==> config.mk <==
export PLATFORM = asap7
export DESIGN_NAME = regfile_seq_flat
export DESIGN_NICKNAME = d
export VERILOG_FILES = /design/src/rtl/regfile_seq_if.sv /design/src/rtl/regfile_seq.sv /design/src/flat_wrapper.sv
export SDC_FILE = /design/constraint.sdc
export NUM_CORES = 1
export LEC_CHECK = 0
export BUFFER_PORTS_ARGS = -buffer_cell BUFx2_ASAP7_75t_R
export CAP_MARGIN = 20
export CORE_UTILIZATION = 35
export CORNER = BC
export DETAILED_ROUTE_END_ITERATION = 10
export GPL_TIMING_DRIVEN = 0
export PLACE_DENSITY = 0.68
export SYNTH_ARGS = -nofsm -noshare
export SYNTH_HDL_FRONTEND = slang
export SYNTH_SLANG_ARGS = --single-unit
==> constraint.sdc <==
# times in ps, capacitances in fF
create_clock -name clk -period 500 [get_ports clk]
set_clock_uncertainty 15 [all_clocks]
set_input_delay 50 -clock clk [delete_from_list [all_inputs] [get_ports clk]]
set_output_delay 50 -clock clk [all_outputs]
set_load 5 [all_outputs]
==> src/rtl/regfile_seq_if.sv <==
// rtl/regfile_seq_if.sv - decode/ALU/register-file side bundle of the register file sequencer
// slave = sequencer view, master = environment (decode, ALU, register file) view.
interface regfile_seq_if #(
  parameter int DW = 6,
  parameter int AW = 3
);
  logic          op_valid;
  logic          op_ready;
  logic [AW-1:0] op_rs1;
  logic [AW-1:0] op_rs2;
  logic [AW-1:0] op_rd;
  logic          op_wb;
  logic [DW-1:0] opa;
  logic [DW-1:0] opb;
  logic          opnd_valid;
  logic          res_valid;
  logic [DW-1:0] res_data;
  logic          done;
  logic          err;
  logic [AW-1:0] reg_addr;
  logic          reg_we;
  logic [DW-1:0] reg_wdata;
  logic [DW-1:0] reg_rdata;

  modport slave (
    input  op_valid, op_rs1, op_rs2, op_rd, op_wb, res_valid, res_data, reg_rdata,
    output op_ready, opa, opb, opnd_valid, done, err, reg_addr, reg_we, reg_wdata
  );

  modport master (
    output op_valid, op_rs1, op_rs2, op_rd, op_wb, res_valid, res_data, reg_rdata,
    input  op_ready, opa, opb, opnd_valid, done, err, reg_addr, reg_we, reg_wdata
  );
endinterface

==> src/rtl/regfile_seq.sv <==
// rtl/regfile_seq.sv - serialises rs1 read, rs2 read, ALU wait and rd write onto the single register file port
// Optional REGSEQ_SAME_SRC_EN: when rs1==rs2 the second read is skipped and both operands come from RD_A.
module regfile_seq #(
  parameter int DW      = 6,
  parameter int AW      = 3,
  parameter int TIMEOUT = 15
) (
  input  logic         clk,
  input  logic         reset,
  regfile_seq_if.slave bus
);
  localparam int CW = (TIMEOUT > 1) ? $clog2(TIMEOUT) : 1;
  localparam logic [CW-1:0] CNT_LAST = CW'(TIMEOUT - 1);

  typedef enum logic [2:0] {
    S_IDLE,
    S_RD_A,
    S_RD_B,
    S_EXEC,
    S_WB
  } state_t;

  state_t        r_state;
  logic [AW-1:0] r_rs1;
  logic [AW-1:0] r_rs2;
  logic [AW-1:0] r_rd;
  logic          r_wb;
  logic [DW-1:0] r_opa;
  logic [DW-1:0] r_opb;
  logic [DW-1:0] r_wdata;
  logic          r_opnd_valid;
  logic          r_done;
  logic          r_err;
  logic [CW-1:0] r_cnt;
  logic          w_same;
  logic [AW-1:0] w_addr;

`ifdef REGSEQ_SAME_SRC_EN
  assign w_same = (r_rs1 == r_rs2);
`else
  assign w_same = 1'b0;
`endif

  always_ff @(posedge clk) begin
    if (!reset) begin
      r_state      <= S_IDLE;
      r_rs1        <= '0;
      r_rs2        <= '0;
      r_rd         <= '0;
      r_wb         <= 1'b0;
      r_opa        <= '0;
      r_opb        <= '0;
      r_wdata      <= '0;
      r_opnd_valid <= 1'b0;
      r_done       <= 1'b0;
      r_err        <= 1'b0;
      r_cnt        <= '0;
    end else begin
      r_done <= 1'b0;
      r_err  <= 1'b0;
      case (r_state)
        S_IDLE: begin
          if (bus.op_valid) begin
            r_rs1   <= bus.op_rs1;
            r_rs2   <= bus.op_rs2;
            r_rd    <= bus.op_rd;
            r_wb    <= bus.op_wb;
            r_state <= S_RD_A;
          end
        end
        S_RD_A: begin
          r_opa <= bus.reg_rdata;
          if (w_same) begin
            r_opb        <= bus.reg_rdata;
            r_opnd_valid <= 1'b1;
            r_cnt        <= '0;
            r_state      <= S_EXEC;
          end else begin
            r_state <= S_RD_B;
          end
        end
        S_RD_B: begin
          r_opb        <= bus.reg_rdata;
          r_opnd_valid <= 1'b1;
          r_cnt        <= '0;
          r_state      <= S_EXEC;
        end
        S_EXEC: begin
          if (bus.res_valid) begin
            r_wdata      <= bus.res_data;
            r_opnd_valid <= 1'b0;
            // x0 is hard zero, so a write-back to it completes without a WB cycle
            if (r_wb && (r_rd != '0)) begin
              r_state <= S_WB;
            end else begin
              r_done  <= 1'b1;
              r_state <= S_IDLE;
            end
          end else begin
            r_cnt <= r_cnt + 1'b1;
            if ((TIMEOUT != 0) && (r_cnt == CNT_LAST)) begin
              r_err        <= 1'b1;
              r_opnd_valid <= 1'b0;
              r_state      <= S_IDLE;
            end
          end
        end
        S_WB: begin
          r_done  <= 1'b1;
          r_state <= S_IDLE;
        end
        default: r_state <= S_IDLE;
      endcase
    end
  end

  always_comb begin
    w_addr = '0;
    case (r_state)
      S_RD_A:       w_addr = r_rs1;
      S_RD_B:       w_addr = r_rs2;
      S_EXEC, S_WB: w_addr = r_rd;
      default:      w_addr = '0;
    endcase
  end

  // Gated by reset so no register file write can land in a reset cycle
  assign bus.reg_we     = reset && (r_state == S_WB);
  assign bus.op_ready   = reset && (r_state == S_IDLE);
  assign bus.reg_addr   = w_addr;
  assign bus.reg_wdata  = r_wdata;
  assign bus.opa        = r_opa;
  assign bus.opb        = r_opb;
  assign bus.opnd_valid = r_opnd_valid;
  assign bus.done       = r_done;
  assign bus.err        = r_err;
endmodule

==> src/flat_wrapper.sv <==
// flat-port wrapper written by rule: the top's interface ports become plain ports
module regfile_seq_flat 
#(
  parameter int DW      = 6,
  parameter int AW      = 3,
  parameter int TIMEOUT = 15
)
  (clk, reset, bus_op_valid, bus_op_rs1, bus_op_rs2, bus_op_rd, bus_op_wb, bus_res_valid, bus_res_data, bus_reg_rdata, bus_op_ready, bus_opa, bus_opb, bus_opnd_valid, bus_done, bus_err, bus_reg_addr, bus_reg_we, bus_reg_wdata);
  regfile_seq_if #(.DW(DW), .AW(AW)) bus_i ();
  input  logic clk;
  input  logic reset;
  input wire logic [$bits(bus_i.op_valid)-1:0] bus_op_valid;
  input wire logic [$bits(bus_i.op_rs1)-1:0] bus_op_rs1;
  input wire logic [$bits(bus_i.op_rs2)-1:0] bus_op_rs2;
  input wire logic [$bits(bus_i.op_rd)-1:0] bus_op_rd;
  input wire logic [$bits(bus_i.op_wb)-1:0] bus_op_wb;
  input wire logic [$bits(bus_i.res_valid)-1:0] bus_res_valid;
  input wire logic [$bits(bus_i.res_data)-1:0] bus_res_data;
  input wire logic [$bits(bus_i.reg_rdata)-1:0] bus_reg_rdata;
  output wire logic [$bits(bus_i.op_ready)-1:0] bus_op_ready;
  output wire logic [$bits(bus_i.opa)-1:0] bus_opa;
  output wire logic [$bits(bus_i.opb)-1:0] bus_opb;
  output wire logic [$bits(bus_i.opnd_valid)-1:0] bus_opnd_valid;
  output wire logic [$bits(bus_i.done)-1:0] bus_done;
  output wire logic [$bits(bus_i.err)-1:0] bus_err;
  output wire logic [$bits(bus_i.reg_addr)-1:0] bus_reg_addr;
  output wire logic [$bits(bus_i.reg_we)-1:0] bus_reg_we;
  output wire logic [$bits(bus_i.reg_wdata)-1:0] bus_reg_wdata;
  assign bus_i.op_valid = bus_op_valid;
  assign bus_i.op_rs1 = bus_op_rs1;
  assign bus_i.op_rs2 = bus_op_rs2;
  assign bus_i.op_rd = bus_op_rd;
  assign bus_i.op_wb = bus_op_wb;
  assign bus_i.res_valid = bus_res_valid;
  assign bus_i.res_data = bus_res_data;
  assign bus_i.reg_rdata = bus_reg_rdata;
  assign bus_op_ready = bus_i.op_ready;
  assign bus_opa = bus_i.opa;
  assign bus_opb = bus_i.opb;
  assign bus_opnd_valid = bus_i.opnd_valid;
  assign bus_done = bus_i.done;
  assign bus_err = bus_i.err;
  assign bus_reg_addr = bus_i.reg_addr;
  assign bus_reg_we = bus_i.reg_we;
  assign bus_reg_wdata = bus_i.reg_wdata;
  regfile_seq #(.DW(DW), .AW(AW), .TIMEOUT(TIMEOUT)) u_core (.clk(clk), .reset(reset), .bus(bus_i));
endmodule
==> results.toml, run 1 <==
[clock_tree]
cts_buffers = 5
cts.path.max_buffers = 2
postCtsHoldBufs = 0
htreeDepth = 2
tritoncts = "done"
cts-resized-gates = 0
clk_pin_slew_ps = 30
clk_latency_ps = 40
clock_sinks = 38
postCtsSetupRepairBufs = 0
ctsRootBufferMaster = "BUFx2"

[drt]
drt_wl_total_um = 495
dr_wl_m3_um = 219
remaining_drc_errors = 0
dr_total_vias = 1870
drtIter0Drc = 37
firstDrtPassIters = 4
wl_per_cell_um = 1.56
m4_length_um = 40
drt-vias-per-instance = 5.90
antenna_left = 0
drt-m2-wl_um = 208

[final_layout]
drive_gt1_share_pct = 49.4
fillers = 390
area_growth_pct = 24.6
num-nets-final = 280
antenna_cells = 0
finalInstanceArea_um2 = 31.9

[sta]
tightest_slew_ps = 44.5
hold_viol_final = 0
slew_headroom_pct = 86.1
setup-tns-final_ps = 0
rsz0062_at_grt = "false"
finalCritPeriodShare_pct = 52.8
fmax_mhz = 3790
finalHoldWorstSlack_ps = 11.0
drv_slew = 0
period_needed_ps = 264
final-setup-viol-count = 0

[global_routing]
grt_pass1_vias = 1872
grt_usage_pct = 5.75
overflow = 0
grt_first_pass_wirelength_um = 824
grt_max_degree = 13

[yosys]
synth_cell_types = 28
yosys_warnings = 1
synth_nets = 222
synth_common_cells = "DFFHQNx1 (38), OA211x2 (34), INVx1 (29)"
syn_area_um2 = 25.6
synth_seq_area_share_pct = 43.3
synth-main-ff-cell = "DFFHQNx1"
yosysTopAreaCell = "DFFHQNx1"
synth_async_sr_flop_share_pct = 0
synth_most_common_cell = "DFFHQNx1"
syn-instance-count = 196
synth_top_area_share_pct = 43.3
synth_area_leaders = "DFFHQNx1 (43%), OA211x2 (15%), NAND2x1 (9.6%)"
syn_area_per_cell_um2 = 0.131
synth_seq_cells = 38

[setup_path]
required_ps = 435
reg2reg_from = "u_core.r_state[1]"
crit_path_max_fanout = 10
reg2regPathDepth = 4
critPathKind = "reg2out"
critPathLaunch = "u_core.r_state[1]"
arrival_ps = 199
r2r_end = "u_core.r_state[0]"
startpoint_type = "flop"
crit_path_end_kind = "output port"
r2r_slack_ps = 318
worstSetupEndpoint = "bus_reg_addr[2]"

[placement]
dp_hpwl_um = 372
place_congestion = 0.509
place_area_um2 = 31.1
io_buffers = 51

[floorplanning]
die_y_um = 10.6
core_area_um2 = 71.0
start_util_pct = 36.1
die_area_um2 = 111
io-pin-count = 52
std_cell_rows = 31
die_width_um = 10.6

[power_and_ir_drop]
leakagePower_nw = 20.5
p_total_mw = 0.249
ir_worst_vdd_mv = 1.62
power.density_nw_per_um2 = 7820

[status]
status = "complete, no violations"

[min_path]
hold_path.class = "in2reg"

[job]
maxCapViolCount = 0
## worst min path at each step
stage	from	cells past startpoint	end
final	bus_res_valid	2	u_core.r_state[2]
after global routing	bus_res_valid	2	u_core.r_state[2]
after CTS	bus_res_valid	2	u_core.r_state[2]
after detailed placement	u_core.bus.opa[4]	2	u_core.bus.opa[4]
after global placement	u_core.bus.opa[2]	2	u_core.bus.opa[2]
after floorplan	u_core.r_cnt[2]	2	u_core.r_cnt[2]
## registers in the layout, indices dropped and copies added, names as in the netlist
register and flops:
u_core.r_cnt 4, u_core.bus.reg_wdata 6, u_core.r_state 3, u_core.r_wb 1, u_core.bus.opa 6, u_core.bus.opnd_valid 1
u_core.bus.err 1, u_core.bus.opb 6, u_core.bus.done 1, u_core.r_rs1 3, u_core.r_rs2 3, u_core.r_rd 3
## cells in the final DEF (no fill, tap or decap), types with 6 or more instances in the layout
cell       n
AO21x1     6
BUFx2     62
DFFHQNx1  38
INVx1     29
NAND2x1   28
OA211x2   34
OR2x2      7
OR3x1      9
## critical path: stages, from the launching register on
cell and delay [ps]:
DFFHQNx1 57, BUFx3 28, OR3x1 25, AO21x1 18
NAND2x1 8, BUFx2 20
## metrics by stage
step	util [%]	instances	worst slack, ps
floorplan	-	196	301
global placement	43.8	309	280
detailed placement	43.8	309	281
CTS	44.9	317	237
global route	44.9	317	229
finish	44.9	317	236
## routing by layer
layer / vias up / GRT usage (%) / part of all wire, %
M7: - / 0 / 0
M6: 0 / 0 / 0
M5: 0 / 2.43 / 5.5
M4: 34 / 2.30 / 8.1
M3: 103 / 10.4 / 44
M2: 954 / 13.1 / 42
M1: 779 / - / -
## kinds of logic after synthesis
kind of cell	after synthesis	share of synthesized area, %
AND/OR/NAND/NOR	63	22.7
AO/OA/AOI/OAI	52	23.5
buffers and inverters	43	10.5
flip-flops	38	43.3
## final cells by class
class,count,area [um2],share of cell area [%]
Clock inverter,1,0.102,0.320
Sequential cell,38,11.1,34.8
Timing Repair Buffer,51,3.72,11.7
Inverter,31,1.44,4.53
Buffer,12,1.24,3.89
Multi-Input combinational cell,115,11.8,37.1
Clock buffer,7,0.671,2.10
Tap cell,62,1.81,5.67
## power by group
group          switching [mW]  internal (mW)
Clock                  0.0409         0.0313
Sequential            0.00469          0.123
Combinational          0.0253         0.0238
(Power assumes the default switching activity.)
==> run 2: changes to the inputs <==
==> constraint.sdc (replaced) <==
# times in ps, capacitances in fF
create_clock -name clk -period 250 [get_ports clk]
set_clock_uncertainty 15 [all_clocks]
set_input_delay 25 -clock clk [delete_from_list [all_inputs] [get_ports clk]]
set_output_delay 25 -clock clk [all_outputs]
set_load 5 [all_outputs]
==> run 2 against run 1 <==
Effect of this change: combinational power up 130%; clock-buffer cell count unchanged; power grew 110%; highest routed layer unchanged; via count up 9.7%; critical endpoint unchanged; largest cell class unchanged.
==> results.toml, run 2 (synthesis results as in run 1) <==
[sta]
finalCritPeriodShare_pct = 95.7
setup-tns-final_ps = 0
rsz0062_at_grt = "false"
hold_viol_final = 0
tightest_slew_ps = 44.4
fmax_mhz = 4180
final-setup-viol-count = 0
drv_slew = 0
period_needed_ps = 239
slew_headroom_pct = 86.1

[floorplanning]
std_cell_rows = 31
io-pin-count = 52
die_width_um = 10.6
die_area_um2 = 111
start_util_pct = 36.1
core_area_um2 = 71.0
die_y_um = 10.6

[global_routing]
grt_max_degree = 13
grt_first_pass_wirelength_um = 871
grt_usage_pct = 5.99
grt_pass1_vias = 2050
overflow = 0

[final_layout]
layout_common_cells = "BUFx2 (107), DFFHQNx1 (38), OA211x2 (34), INVx1 (29), NAND2x1 (28)"
num-nets-final = 325
antenna_cells = 0
drive_gt1_share_pct = 57.0
instances_no_fill = 362
area_growth_pct = 37.4
layout_commonest_cell = "BUFx2"

[power_and_ir_drop]
leakagePower_nw = 22.5
ir_worst_vdd_mv = 3.27
power.density_nw_per_um2 = 14600

[setup_path]
reg2reg_from = "u_core.r_state[1]"
critPathKind = "reg2out"
required_ps = 210
arrival_ps = 199
crit_path_end_kind = "output port"
critPathLaunch = "u_core.r_state[1]"
crit_path_max_fanout = 10
startpoint_type = "flop"

[drt]
antenna_left = 0
m4_length_um = 41
wl_per_cell_um = 1.44
dr.max_layer_used = "M5"
firstDrtPassIters = 4
drt-m2-wl_um = 215
dr_wl_m3_um = 241
remaining_drc_errors = 0
drt-vias-per-instance = 5.67
dr_total_vias = 2051
drt_wl_total_um = 523
drtIter0Drc = 38

[clock_tree]
htreeDepth = 2
clock_sinks = 38
cts.path.max_buffers = 2
tritoncts = "done"
ctsRootBufferMaster = "BUFx2"
postCtsSetupRepairBufs = 0
cts_buffers = 5
clk_latency_ps = 40
clk_pin_slew_ps = 29

[job]
maxCapViolCount = 0

[min_path]
hold_path.class = "in2reg"
min_from = "bus_op_valid"

[placement]
place_congestion = 0.509
io_buffers = 51
dp_hpwl_um = 372
dp_cells = 309

[status]
status = "complete, no violations"
==> run 2: changes by cell type in the layout (fill, tap and decap cells not counted) <==
cell | before | now
BUFx2 | 62 | 107
==> run 2: final timing paths <==
check | cells after the start | slack, ps | to
setup / recovery | 5 | 11 | bus_reg_addr[2]
hold / removal | 3 | 1 | u_core.r_state[1]
setup reg to reg | 4 | 68 | u_core.r_state[0]
hold reg to reg | 2 | 37 | u_core.bus.opa[0]
==> run 2: timing repair <==
item,4_1_cts,5_1_grt
hold endpoints to repair,23,10
hold buffers,35,10
resized for setup,0,0
==> run 2: worst max-delay path: stages (launching register included) <==
cell	delay, ps
DFFHQNx1	57
BUFx3	28
OR3x1	25
AO21x1	18
NAND2x1	9
BUFx2	20
==> run 2: through the flow <==
step	power [mW]	setup slack (ps)	area [um2]	utilization [%]	hold slack [ps]
after CTS	0.512	11.8	34.4	48.5	0.0737
after detailed placement	0.364	60.1	31.1	43.8	31.4
after floorplan	0.338	76.4	25.6	-	13.7
final	0.513	10.7	35.2	49.6	1.18
after global placement	0.363	59.2	31.1	43.8	31.3
after global routing	0.528	3.77	35.2	49.6	0.0247
==> run 2: area by class of cell <==
class	instances	area (um2)
Buffer	12	1.24
Clock buffer	7	0.671
Clock inverter	1	0.102
Fill cell	383	35.8
Inverter	31	1.44
Multi-Input combinational cell	115	11.8
Sequential cell	38	11.1
Tap cell	62	1.81
Timing Repair Buffer	96	7.00
==> run 2: layer usage <==
| layer | track usage (%) | vias to the layer above |
|---|---|---|
| M1 | - | 869 |
| M2 | 13.3 | 1030 |
| M3 | 11.4 | 119 |
| M4 | 2.41 | 33 |
| M5 | 2.20 | 0 |
| M6 | 0 | 0 |
| M7 | 0 | - |
==> run 2: power by group <==
group / switching (mW) / leakage [nW] / internal, mW / total [mW]
clock: 0.0810 / 0.571 / 0.0626 / 0.144
combinational: 0.0544 / 15.7 / 0.0592 / 0.114
sequential: 0.00936 / 6.20 / 0.246 / 0.256
==> run 3: changes to the inputs <==
--- a/config.mk
+++ b/config.mk
@@ -11,7 +11,7 @@
 export CORNER = BC
 export DETAILED_ROUTE_END_ITERATION = 10
 export GPL_TIMING_DRIVEN = 0
-export PLACE_DENSITY = 0.68
+export PLACE_DENSITY = 0.7
 export SYNTH_ARGS = -nofsm -noshare
 export SYNTH_HDL_FRONTEND = slang
 export SYNTH_SLANG_ARGS = --single-unit
==> constraint.sdc (replaced) <==
# times in ps, capacitances in fF
create_clock -name clk -period 199 [get_ports clk]
set_clock_uncertainty 15 [all_clocks]
set_input_delay 39.8 -clock clk [delete_from_list [all_inputs] [get_ports clk]]
set_output_delay 39.8 -clock clk [all_outputs]
set_load 5 [all_outputs]
==> run 3 against run 2 <==
Effect of this change: the flow now finishes with violations (negative setup slack); first-iteration DRC count down 32%; critical endpoint unchanged; register-to-register slack worse by 60 ps; die area unchanged; critical path type unchanged.
==> results.toml, run 3 (synthesis results as in run 1) <==
[floorplanning]
std_cell_rows = 31
core_area_um2 = 71.0
die_area_um2 = 111
die_y_um = 10.6
io-pin-count = 52
start_util_pct = 36.1
die_width_um = 10.6

[setup_path]
arrival_ps = 179
r2r_slack_ps = 8
critPathKind = "reg2out"
crit_path_max_fanout = 10
required_ps = 144
crit_path_end_kind = "output port"
r2r_end = "u_core.bus.reg_wdata[3]"
reg2reg_from = "u_core.r_state[1]"
reg2regPathDepth = 6
startpoint_type = "flop"

[final_layout]
num-nets-final = 297
antenna_cells = 0
layout_commonest_cell = "BUFx2"
layout_common_cells = "BUFx2 (61), DFFHQNx1 (37), OA211x2 (34), INVx1 (28), NAND2x1 (28)"
drive_gt1_share_pct = 53.3
final_util_pct = 48.1
instances_no_fill = 334
area_growth_pct = 33.4

[clock_tree]
clock_sinks = 38
clk_latency_ps = 40
ctsRootBufferMaster = "BUFx2"
cts_buffers = 5
cts.path.max_buffers = 2
clk_pin_slew_ps = 29
htreeDepth = 2
tritoncts = "done"

[sta]
tightest_slew_ps = 41.5
layout_setup_ws_ps = -34.6
final-setup-viol-count = 5
fmax_mhz = 4280
period_needed_ps = 234
hold_viol_final = 0
drv_slew = 0
finalCritPeriodShare_pct = 117
slew_headroom_pct = 87.0
rsz0062_at_grt = "true"

[drt]
firstDrtPassIters = 3
drt_wl_total_um = 508
dr.max_layer_used = "M5"
remaining_drc_errors = 0
drtIter0Drc = 26
antenna_left = 0
drt-m2-wl_um = 205
dr_wl_m3_um = 232
wl_per_cell_um = 1.52
drt-vias-per-instance = 5.78
dr_total_vias = 1932
m4_length_um = 41

[placement]
place_congestion = 0.508
dp_cells = 309
io_buffers = 51
dp_hpwl_um = 380

[power_and_ir_drop]
combPwrFrac_pct = 20.9
internal_power_mw = 0.492
ir_worst_vdd_mv = 4.36
p_clk_share_pct = 31.3
leakagePower_nw = 23.4
pwr-share-seq_pct = 47.8
swShare_pct = 26.8
power.density_nw_per_um2 = 19700
p_switching_mw = 0.180

[min_path]
min_from = "bus_res_data[1]"
min_to = "u_core.bus.reg_wdata[1]"
hold_path.class = "in2reg"
holdPathStages = 2

[global_routing]
grt_max_degree = 13
grt_usage_pct = 5.77
overflow = 0
grt_pass1_vias = 1854
grt_first_pass_wirelength_um = 824

[status]
status = "finished with violations"
violations = "negative setup slack"

[job]
maxCapViolCount = 0
run 3: cell types whose count changed in the layout (fill, tap and decap cells not counted), sizes merged:
cell	previous run	this run
BUF	115	87
run 3: stage by stage:
| stage | instance area [um2] | setup slack, ps | setup TNS [ps] | hold WS [ps] | total power [mW] |
|---|---|---|---|---|---|
| 2_1_floorplan | 25.6 | 10.6 | 0 | 28.5 | 0.424 |
| 3_3_place_gp | 31.1 | -6.94 | -15.5 | 36.1 | 0.456 |
| 3_5_place_dp | 31.1 | -7.16 | -17.6 | 36.6 | 0.457 |
| 4_1_cts | 33.2 | -35.4 | -119 | 1.21 | 0.671 |
| 5_1_grt | 34.1 | -40.3 | -161 | 0.0367 | 0.692 |
| 6_report | 34.1 | -34.6 | -131 | 2.20 | 0.672 |
run 3: worst max-delay path by stage:
| stage | start | slack [ps] | end |
|---|---|---|---|
| floorplan | u_core.r_state[1] | 11 | bus_reg_addr[0] |
| global placement | u_core.r_state[1] | -7 | bus_reg_addr[2] |
| detailed placement | u_core.r_state[1] | -7 | bus_reg_addr[2] |
| CTS | u_core.r_state[1] | -35 | bus_reg_addr[2] |
| global route | u_core.r_state[0] | -40 | bus_reg_addr[2] |
| finish | u_core.r_state[1] | -35 | bus_reg_addr[2] |
run 3: critical path, cell delays in order, from the launching register on:
cell and delay [ps]:
DFFHQNx2 51, BUFx6f 20, OR3x1 24, AO21x1 18, NAND2x1 9, BUFx3 17
run 3: power by group through the flow:
| stage | combinational [mW] | sequential [mW] | clock [mW] |
|---|---|---|---|
| after floorplan | 0.0928 | 0.331 | 0 |
| after detailed placement | 0.124 | 0.333 | 0 |
| after global routing | 0.147 | 0.323 | 0.222 |
| after global placement | 0.124 | 0.333 | 0 |
| final | 0.140 | 0.321 | 0.210 |
| after CTS | 0.136 | 0.321 | 0.214 |
run 3: routing by layer:
layer / up-vias / global-route usage [%]
M7: - / 0
M6: 0 / 0
M3: 88 / 10.6
M2: 996 / 12.6
M5: 0 / 2.62
M1: 813 / -
M4: 35 / 2.56
run 3: area by class of cell:
type	count	area [um2]
sequential	38	11.1
tap	62	1.81
clock inverter	1	0.0729
fill	358	36.8
multi-input combinational	115	11.9
buffer	12	1.36
inverter	31	1.47
timing repair buffer	68	5.51
clock buffer	7	0.875
run 3: timing repair:
action / in CTS / in global routing
setup buffers: 7 / 6
setup endpoints to repair: 5 / 15
pin swaps: 0 / 1
hold endpoints to repair: 0 / 4
gates cloned: 0 / 0
gates resized for setup: 15 / 3
hold buffers: 0 / 4
